**src/rtl/clock_div_ctrl.sv**
```systemverilog
// Runtime-programmable glitch-free clock divider: outclk half-period loaded over valid/ready.
// Optional CLOCK_DIV_CTRL_TICK_EN adds a one-cycle tick coincident with each outclk rise.
module clock_div_ctrl #(
  parameter int unsigned C_IN_FREQ  = 100000,
  parameter int unsigned C_OUT_FREQ = 60
) (
  input  logic        refclk,
  input  logic        rst,
  input  logic        enable,
  input  logic        cfg_valid,
  input  logic [31:0] cfg_half,
  output logic        cfg_ready,
  output logic        cfg_err,
  output logic        outclk,
  output logic        running,
`ifdef CLOCK_DIV_CTRL_TICK_EN
  output logic        tick,
`endif
  output logic [31:0] active_half
);

  localparam logic [31:0] H0 = 32'(C_IN_FREQ / (2 * C_OUT_FREQ));

  typedef enum logic [1:0] {STOP, RUN, DRAIN} state_t;

  state_t      state_reg;
  logic [31:0] count_reg;
  logic [31:0] pending_half_reg;
  logic        pending_reg;

  logic xfer;
  logic xfer_ok;
  logic phase_end;
  logic fall;
  logic rise;

  assign xfer      = cfg_valid && !pending_reg;
  assign xfer_ok   = xfer && (cfg_half != 32'd0);
  assign phase_end = (count_reg == active_half - 32'd1);
  assign fall      = (state_reg != STOP) && outclk && phase_end;
  assign rise      = (state_reg == RUN) && !outclk && phase_end;

  assign cfg_ready = !pending_reg;
  assign running   = (state_reg != STOP);

  always_ff @(posedge refclk) begin
    if (rst) begin
      state_reg        <= STOP;
      count_reg        <= 32'd0;
      outclk           <= 1'b0;
      active_half      <= H0;
      pending_half_reg <= 32'd0;
      pending_reg      <= 1'b0;
      cfg_err          <= 1'b0;
`ifdef CLOCK_DIV_CTRL_TICK_EN
      tick             <= 1'b0;
`endif
    end else begin
      cfg_err <= xfer && (cfg_half == 32'd0);
`ifdef CLOCK_DIV_CTRL_TICK_EN
      tick    <= 1'b0;
`endif
      case (state_reg)
        STOP: begin
          count_reg <= 32'd0;
          outclk    <= 1'b0;
          // A value accepted on the cycle we entered STOP is still pending; flush it here.
          if (pending_reg) begin
            active_half <= pending_half_reg;
            pending_reg <= 1'b0;
          end else if (xfer_ok) begin
            active_half <= cfg_half;
          end
          if (enable) state_reg <= RUN;
        end
        RUN, DRAIN: begin
          if (xfer_ok) begin
            pending_half_reg <= cfg_half;
            pending_reg      <= 1'b1;
          end
          if (state_reg == RUN && !enable && !outclk) begin
            state_reg <= STOP;
            count_reg <= 32'd0;
            if (pending_reg) begin
              active_half <= pending_half_reg;
              pending_reg <= 1'b0;
            end
          end else if (fall) begin
            outclk    <= 1'b0;
            count_reg <= 32'd0;
            state_reg <= enable ? RUN : STOP;
            if (pending_reg) begin
              active_half <= pending_half_reg;
              pending_reg <= 1'b0;
            end
          end else if (rise) begin
            outclk    <= 1'b1;
            count_reg <= 32'd0;
`ifdef CLOCK_DIV_CTRL_TICK_EN
            tick      <= 1'b1;
`endif
          end else begin
            // Mid-phase: a drained high phase resumes in RUN without disturbing count.
            count_reg <= count_reg + 32'd1;
            state_reg <= enable ? RUN : DRAIN;
          end
        end
        default: state_reg <= STOP;
      endcase
    end
  end

endmodule

```
**config.mk**
```make
export PLATFORM = asap7
export DESIGN_NAME = clock_div_ctrl
export DESIGN_NICKNAME = d
export VERILOG_FILES = /design/src/rtl/clock_div_ctrl.sv
export SDC_FILE = /design/constraint.sdc
export NUM_CORES = 1
export LEC_CHECK = 0
export ABC_AREA = 1
export BUFFER_PORTS_ARGS = -buffer_cell BUFx2_ASAP7_75t_R
export CAP_MARGIN = 10
export CORE_MARGIN = 1
export CORE_UTILIZATION = 40
export CORNER = TC
export DETAILED_ROUTE_END_ITERATION = 10
export HOLD_SLACK_MARGIN = 5.0
export SLEW_MARGIN = 20
export SYNTH_ARGS = -nofsm -noshare
export SYNTH_HDL_FRONTEND = slang
export SYNTH_SLANG_ARGS = --single-unit
```
**constraint.sdc**
```tcl
# times in ps, capacitances in fF
create_clock -name refclk -period 585 [get_ports refclk]
set_input_delay 58.5 -clock refclk [delete_from_list [all_inputs] [get_ports refclk]]
set_output_delay 58.5 -clock refclk [all_outputs]
set_load 3 [all_outputs]
```
==> results.toml, run 1 <==
[detailed_routing]
drc_errors = 0
via_per_inst = 6.74
wirelength_um = 2690
drt_iter0_drc = 166
first_pass_iters = 3
post_drt_wl_per_cell_um = 2.08
ant_nets = 0
vias = 8707

[power]
clkPwrFrac_pct = 21.5
switching_share_pct = 38.3
p_total_mw = 0.542
p_int_mw = 0.334
peakVddDrop_v = 0.00138
p_comb_share_pct = 36.2
powerDensity_nw_per_um2 = 4090
seqPwrFrac_pct = 42.3
p_sw_mw = 0.207
leakagePower_nw = 115

[grt]
first_global_vias = 7934
grt_max_degree = 66
grt_util_all_layers_pct = 8.59
overflow = 0
grt_pass1_wl_um = 4170

[clocking]
cts_hold_buf = 0
htree_levels = 3
cts_buffers = 9
cts.sinks = 101
cts-resized-gates = 0
clkTransAtPathRegs_ps = 30
insertion_delay_ps = 70
cts_buffer_depth = 2
cts_tree = "done"
cts-root-buf = "BUFx4"
cts_setup_buffers = 0

[critical_path]
critPathBufInv = 3
reg2reg_depth = 16
cp-end-kind = "flop"
critical-path-max-stage-delay_ps = 73
cp_cell_sequence = "NAND2x1 > NOR2x1 > NAND2x1 > NOR3x1 > XOR2x2 > INVx1 > NAND2x1 > NOR2x1 > NAND2x1 > INVx2 > NAND2x1 > NOR2x1 > AOI21x1 > BUFx6f > NAND2x1 > AOI21x1"
reg2reg_from = "active_half[11]$_SDFFE_PP0P_"
rr_endpoint = "count_reg[2]$_SDFFE_PP0P_"
slowest_stage = "DFFHQNx1"
cp_common_cell = "NAND2x1"
cp-start-kind = "flop"
crit_family = "simple AND/OR/NAND/NOR gates"
path_class = "reg -> reg"
required_ps = 639
crit_path_max_fanout = 35
cp.arrival_ps = 555
ff2ff_setup_slack_ps = 84

[min_path]
hold_class = "in -> reg"
hp-start = "cfg_valid"
hold_depth = 3
hold_end = "cfg_err$_SDFF_PP0_"

[synthesis]
synth_simple_gate_area_share_pct = 37.1
synth_seq_cells = 101
yosysSeqAreaShare_pct = 23.6
syn_area_sq_um = 125
synth_top_area_share_pct = 23.6
ys_types = 32
synthTopCellsByCount = "225 x NAND2x1, 150 x INVx1, 130 x NOR2x1"
synth_cells = 1114
synth-xor-area-share_pct = 8.39
avgSynthCellArea_sq_um = 0.112
synth-async-reset-ratio_pct = 0
ys.flop_type = "DFFHQNx1"
netlist_top_cells_area = "DFFHQNx1 24%, NAND2x1 16%, NOR2x1 9.1%"
yosysWarnings = 1
syn_nets = 1150
synth_top_area_cell = "DFFHQNx1"
synth_most_common_cell = "NAND2x1"
synth_compound_area_share_pct = 21.4
synth_fa_ha_area_share_pct = 0
synth_comb_area_leader = "simple AND/OR/NAND/NOR gates"

[sta]
hold_viol = 0
max_freq_ghz = 2.00
layout_setup_ws_ps = 84.3
finalMaxSlewViolations = 0
setup_tns_ps = 0
fin_crit_sh_pct = 85.6
rsz0062_at_grt = "no"
fin_skew_ps = 5.87
worst_pin_slew_ps = 238
setup-violations-final = 0
period_needed_ps = 501
slew_headroom_pct = 25.7

[placed_design]
place_hpwl_um = 2160
gp_congestion = 0.592
port_buffers = 71
placed_area_sq_um = 131
dp_slack_ps = 95.3

[layout]
postLayoutCellArea_sq_um = 132
syn2layout_area_growth_pct = 6.06
nFillCells = 1626
fin_util_pct = 42.8
num_antenna_cells = 0
num-nets-final = 1193
drive_above_1_share_pct = 22.5

[run]
max-cap-violations = 0

[die]
core_sq_um = 309
die_h_um = 19.7
die_x_um = 19.7
io_pins = 72
rows = 65
initial_core_util_pct = 40.4
design.die.area_sq_um = 387

[outcome]
status = "completed"
## power by group through the flow
stage / clock network, mW / logic, mW / registers [mW]
2_1_floorplan: 0 / 0.174 / 0.235
3_3_place_gp: 0 / 0.197 / 0.238
3_5_place_dp: 0 / 0.197 / 0.238
4_1_cts: 0.119 / 0.197 / 0.229
5_1_grt: 0.124 / 0.207 / 0.230
6_report: 0.117 / 0.196 / 0.229
## worst reg2reg max path, stage delays in order, from the launching register on
cell and delay, ps:
DFFHQNx1 73, NAND2x1 49, NOR2x1 37, NAND2x1 33, NOR3x1 21, XOR2x2 40
INVx1 10, NAND2x1 18, NOR2x1 18, NAND2x1 19, INVx2 10, NAND2x1 15
NOR2x1 18, AOI21x1 18, BUFx6f 40, NAND2x1 52, AOI21x1 18
## area by class of cell
| cell class | count | area [sq um] | area share (%) |
|---|---|---|---|
| clock buffers | 13 | 1.39 | 1.05 |
| clock inverters | 2 | 0.204 | 0.154 |
| inverters | 169 | 7.67 | 5.79 |
| multi-input cells | 793 | 83.4 | 63.0 |
| flip-flops and latches | 101 | 29.5 | 22.3 |
| well taps | 130 | 3.79 | 2.86 |
| repair buffers | 83 | 6.40 | 4.84 |
## layer usage
metal  GRT usage (%)  wire [um]
M5              1.73         53
M3              17.4       1310
M4              1.71        151
M2              20.7       1170
M7                 0          0
M6                 0          0
## placed cells by master, fill, tap and decap left out, types with 3 or more instances in the layout
cell type	count
NAND2x1	225
INVx1	150
NOR2x1	130
DFFHQNx1	101
AOI21x1	89
BUFx2	73
OAI21x1	53
AO21x1	51
XOR2x2	50
OA211x2	32
AND3x1	29
AND2x2	21
NAND3x1	20
INVx2	19
NOR3x1	14
XNOR2x2	12
OA21x2	12
NAND2x2	11
OR4x1	10
AND4x1	9
OR3x1	9
BUFx4	9
BUFx3	9
NOR2x2	4
AOI211x1	3
BUFx6f	3
## metrics by stage
step                cells  hold WS (ps)
floorplan            1114          61.1
global placement     1275          72.8
detailed placement   1275          75.4
CTS                  1290          6.82
global route         1291          19.3
finish               1291          24.8
## how the worst max path moves through the flow
stage	startpoint	end	slack (ps)	cells past startpoint
finish	active_half[11]$_SDFFE_PP0P_	count_reg[2]$_SDFFE_PP0P_	84	16
global route	active_half[11]$_SDFFE_PP0P_	count_reg[1]$_SDFFE_PP0P_	65	16
CTS	active_half[11]$_SDFFE_PP0P_	count_reg[1]$_SDFFE_PP0P_	90	16
detailed placement	active_half[11]$_SDFFE_PP0P_	count_reg[1]$_SDFFE_PP0P_	95	16
global placement	active_half[11]$_SDFFE_PP0P_	count_reg[1]$_SDFFE_PP0P_	94	16
floorplan	active_half[11]$_SDFFE_PP0P_	active_half[9]$_SDFFE_PP1P_	137	16
## cell families after synthesis
group | Yosys count
XOR/XNOR | 65
AO/OA/AOI/OAI | 241
buffers and inverters | 220
flip-flops | 101
AND/OR/NAND/NOR | 487
Power figures use the tool's default switching activity.
==> run 2: changes to the inputs <==
--- a/config.mk
+++ b/config.mk
@@ -5,9 +5,9 @@
 export SDC_FILE = /design/constraint.sdc
 export NUM_CORES = 1
 export LEC_CHECK = 0
-export ABC_AREA = 1
 export BUFFER_PORTS_ARGS = -buffer_cell BUFx2_ASAP7_75t_R
 export CAP_MARGIN = 10
+export CORE_ASPECT_RATIO = 1.5
 export CORE_MARGIN = 1
 export CORE_UTILIZATION = 40
 export CORNER = TC
==> run 2 against run 1 <==
Total power fell by 9.6%. Via count is 23% lower. Clock skew shrank 0.65 ps. Largest cell class unchanged.
==> results.toml, run 2 <==
[layout]
seqCellArea_sq_um = 29.5
num_antenna_cells = 0
drive_above_1_share_pct = 33.0
final_cell_mix = "101 x DFFHQNx1, 75 x NAND2x1, 73 x INVx1, 73 x BUFx2, 66 x AO21x1"
nFillCells = 1197
num-nets-final = 836
final_common_cell = "DFFHQNx1"
syn2layout_area_growth_pct = 10.1
multi_input_area_sq_um = 56.2

[power]
leakagePower_nw = 87.2
powerDensity_nw_per_um2 = 4750
peakVddDrop_v = 0.00137

[detailed_routing]
ant_nets = 0
drt_iter0_drc = 175
post_drt_wl_per_cell_um = 2.09
vias = 6741
drc_errors = 0
via_per_inst = 7.15
wirelength_um = 1970
first_pass_iters = 4

[critical_path]
cp-start-kind = "flop"
required_ps = 651
reg2reg_depth = 10
cp.arrival_ps = 620
cp_common_cell = "OR4x1"
cp-end-kind = "flop"
path_class = "reg -> reg"
slowest_stage = "DFFHQNx1"
critical-path-max-stage-delay_ps = 82
crit_path_max_fanout = 64
cp_cell_sequence = "AND5x2 > AND4x1 > AND5x1 > XNOR2x2 > OR4x1 > OR4x1 > AO21x2 > BUFx6f > AND2x2 > OR3x1"

[clocking]
insertion_delay_ps = 69
cts-root-buf = "BUFx4"
cts_buffers = 9
htree_levels = 3
cts.sinks = 101
cts_setup_buffers = 0
cts_tree = "done"
clkTransAtPathRegs_ps = 32
cts-resized-gates = 0
cts_buffer_depth = 2

[synthesis]
syn_nets = 792
synth_most_common_cell = "DFFHQNx1"
synth_seq_cells = 101
synth-async-reset-ratio_pct = 0
synthTopCellsByCount = "101 x DFFHQNx1, 75 x NAND2x1, 74 x INVx1"
synth_cells = 756
synth_top_area_cell = "DFFHQNx1"
yosysWarnings = 1
syn_area_sq_um = 93.5
avgSynthCellArea_sq_um = 0.124
ys.flop_type = "DFFHQNx1"
synth_top_area_share_pct = 31.5
netlist_top_cells_area = "DFFHQNx1 31%, OA211x2 7.7%, NAND2x1 7.0%"
ys_types = 34
yosysSeqAreaShare_pct = 31.5

[sta]
period_needed_ps = 554
max_freq_ghz = 1.80
fin_crit_sh_pct = 94.8
rsz0062_at_grt = "no"
fin_skew_ps = 5.22
layout_setup_ws_ps = 30.7
finalMaxSlewViolations = 0
slew_headroom_pct = 27.8
setup-violations-final = 0
worst_pin_slew_ps = 231
setup_tns_ps = 0
hold_viol = 0

[placed_design]
place_hpwl_um = 1480
gp_congestion = 0.573
port_buffers = 71
dp_slack_ps = 37.3

[grt]
grt_max_degree = 65
first_global_vias = 6490
grt_pass1_wl_um = 3130
grt_util_all_layers_pct = 8.04
overflow = 0

[die]
core_sq_um = 231
die_x_um = 14.5
initial_core_util_pct = 40.4
design.die.area_sq_um = 300
die_h_um = 20.7
io_pins = 72
rows = 69

[outcome]
status = "completed"

[min_path]
hold_depth = 2
hold_class = "in -> reg"

[run]
max-cap-violations = 0
-- run 2: cell types whose count changed after synthesis, moves of 25 or more --
cell,previous run,this run
AOI21x1,89,5
INVx1,150,74
NAND2x1,225,75
NOR2x1,130,48
OA211x2,32,62
OAI21x1,53,23
OR3x1,9,46
XNOR2x2,12,37
XOR2x2,50,12
-- run 2: worst paths after layout --
path	startpoint	to	slack [ps]
hold reg to reg	count_reg[28]$_SDFFE_PP0P_	count_reg[28]$_SDFFE_PP0P_	62
hold / removal	cfg_half[25]	pending_half_reg[25]$_SDFFE_PP0P_	20
setup / recovery	active_half[7]$_SDFFE_PP0P_	active_half[9]$_SDFFE_PP1P_	31
setup reg to reg	active_half[7]$_SDFFE_PP0P_	active_half[9]$_SDFFE_PP1P_	31
-- run 2: what timing repair did --
action                                 CTS  global route
setup endpoints to repair                0             0
hold buffers                             2             0
endpoints found under the hold margin    2             0
-- run 2: power by group --
group	switching, mW	internal [mW]
Sequential	0.0144	0.217
Combinational	0.0585	0.0584
Clock	0.0749	0.0659
-- run 2: layer usage --
layer / wire [um] / track usage, %
M7: 0 / 0
M6: 0 / 0
M5: 83 / 3.08
M4: 101 / 1.62
M3: 1070 / 18.3
M2: 711 / 15.7
-- run 2: final cells by class --
type                       count  area share, %
sequential                   101           28.6
multi-input combinational    524           54.6
clock inverter                 3          0.722
tap                          138           3.91
timing repair buffer          90           7.18
inverter                      74           3.16
clock buffer                  13           1.83
-- run 2: critical path: cells and delay by family, from the launching register on --
family,cells,cell delay [ps]
XOR/XNOR,1,37
buffers and inverters,1,40
flip-flops,1,82
AO/OA/AOI/OAI,1,35
AND/OR/NAND/NOR,7,342
-- run 2: per-stage QoR --
stage	area [sq um]	cells	util, %	power, mW	hold WS [ps]
final	103	943	44.5	0.489	19.5
after global routing	103	943	44.5	0.503	14.2
after CTS	102	941	44.2	0.490	16.5
after detailed placement	99.6	923	43.0	0.355	61.9
after global placement	99.6	923	43.0	0.354	60.9
after floorplan	93.5	756	-	0.335	57.2
-- run 2: cell families after synthesis --
group                     synth area share [%]
AOI/OAI and AO/OA                         21.5
xor gates and xnor gates                  8.40
DFF                                       31.5
buffers and inverters                     8.40
and+or+nand+nor                           30.2
==> run 3: changes to the inputs <==
--- a/config.mk
+++ b/config.mk
@@ -5,15 +5,17 @@
 export SDC_FILE = /design/constraint.sdc
 export NUM_CORES = 1
 export LEC_CHECK = 0
+export ABC_AREA = 1
 export BUFFER_PORTS_ARGS = -buffer_cell BUFx2_ASAP7_75t_R
 export CAP_MARGIN = 10
 export CORE_ASPECT_RATIO = 1.5
 export CORE_MARGIN = 1
 export CORE_UTILIZATION = 40
 export CORNER = TC
+export CTS_BUF_LIST = BUFx16f_ASAP7_75t_R
 export DETAILED_ROUTE_END_ITERATION = 10
 export HOLD_SLACK_MARGIN = 5.0
-export SLEW_MARGIN = 20
+export SLEW_MARGIN = 30
 export SYNTH_ARGS = -nofsm -noshare
 export SYNTH_HDL_FRONTEND = slang
 export SYNTH_SLANG_ARGS = --single-unit
==> run 3 against run 2 <==
Clock skew grew 4.7 ps. Register-to-register slack better by 42 ps. First-iteration DRC count fell by 27%. Global-route usage up 0.62 points. Via count increased by 27%. Fmax increased by 8.2%. Non-clock buffer count fell by 5. Sequential power barely moved. Worst setup slack better by 42 ps. Clock-buffer cell count is 2 lower. Utilization is 0.22 points lower. Total power up 33%. Critical path type unchanged.
==> results.toml, run 3 (synthesized netlist as in run 1, its figures left out) <==
[outcome]
status = "completed"

[clocking]
cts_buffer_depth = 2
cts_buffers = 9
cts_tree = "done"
cts_hold_buf = 0
cts_setup_buffers = 0
insertion_delay_ps = 57
cts.sinks = 101
htree_levels = 3
cts-root-buf = "BUFx16f"
cts-resized-gates = 0
clkTransAtPathRegs_ps = 15

[critical_path]
crit_start = "active_half[1]$_SDFFE_PP0P_"
cp-start-kind = "flop"
reg2reg_from = "active_half[1]$_SDFFE_PP0P_"
crit_path_max_fanout = 16
path_class = "reg -> reg"
required_ps = 615
cp.arrival_ps = 542
cp-end-kind = "flop"

[sta]
holdWs_ps = 28.9
fin_crit_sh_pct = 87.6
rsz0062_at_grt = "no"
period_needed_ps = 512
worst_pin_slew_ps = 189
finalMaxSlewViolations = 0
slew_headroom_pct = 41.0
fin_skew_ps = 9.87
layout_setup_ws_ps = 72.6
max_freq_ghz = 1.95
setup-violations-final = 0
setup_tns_ps = 0
hold_viol = 0

[die]
initial_core_util_pct = 40.7
core_sq_um = 306
design.die.area_sq_um = 388
die_h_um = 23.6
rows = 79
die_x_um = 16.4
io_pins = 72

[placed_design]
place_hpwl_um = 2190
gp_congestion = 0.579
place_inst = 1306
port_buffers = 71
placed_area_sq_um = 132
dp_slack_ps = 85.0

[detailed_routing]
wl_m4_um = 135
ant_nets = 0
via_per_inst = 6.47
drt_iter0_drc = 128
drc_errors = 0
wirelength_um = 2660
wl_m3_um = 1460
wl_m2_um = 1020
first_pass_iters = 4
post_drt_wl_per_cell_um = 2.02
vias = 8553

[grt]
first_global_vias = 8210
grt_util_all_layers_pct = 8.66
grt_pass1_wl_um = 4200
overflow = 0
grt_max_degree = 65

[layout]
num_antenna_cells = 0
final_cell_mix = "225 x NAND2x1, 150 x INVx1, 130 x NOR2x1"
fin_util_pct = 44.3
stdcell_count = 1321
drive_above_1_share_pct = 22.6
postLayoutCellArea_sq_um = 136
final_common_cell = "NAND2x1"
syn2layout_area_growth_pct = 8.74
num-nets-final = 1195

[power]
leakagePower_nw = 119
peakVddDrop_v = 0.00237
p_total_mw = 0.649
powerDensity_nw_per_um2 = 4780

[min_path]
hp-start = "enable"
hold_class = "in -> reg"

[run]
max-cap-violations = 0
==> run 3: worst paths after layout <==
kind,slack [ps],cells after the start,end
setup / recovery,73,16,count_reg[7]$_SDFFE_PP0P_
hold / removal,29,2,state_reg[0]$_SDFFE_PP0P_
setup reg to reg,73,16,count_reg[7]$_SDFFE_PP0P_
hold reg to reg,74,2,outclk$_SDFFE_PP0P_
==> run 3: layer usage <==
metal,up-vias,track usage (%),part of all wire (%)
M4,42,1.87,5.1
M7,-,0,0
M6,0,0,0
M1,3605,-,-
M2,4643,18.0,38
M3,263,19.6,55
M5,0,2.15,1.9
==> run 3: layout make-up <==
class                           count  area (sq um)
Tap cell                          158          4.61
Fill cell                        1697           171
Sequential cell                   101          29.5
Clock inverter                      4         0.335
Multi-Input combinational cell    793          83.4
Timing Repair Buffer               85          6.65
Inverter                          169          7.67
Clock buffer                       11          3.53
==> run 3: power breakdown <==
part,internal [mW],switching [mW],total (mW)
clock network,0.132,0.0882,0.220
logic,0.0729,0.124,0.197
registers,0.221,0.0110,0.232
total,0.426,0.223,0.649
==> run 3: worst max-delay path, stage by stage, from the launching register on <==
cell and delay [ps]:
DFFHQNx1 67, NAND2x2 29, NOR2x2 32, NAND2x1 41, INVx1 32, NAND2x1 23, NOR2x1 22, NOR2x2 23
NAND2x1 18, NAND2x1 19, NOR3x1 16, NAND3x1 22, NOR2x1 15, OAI21x1 39, BUFx6f 50, NAND2x1 15
AOI21x1 14
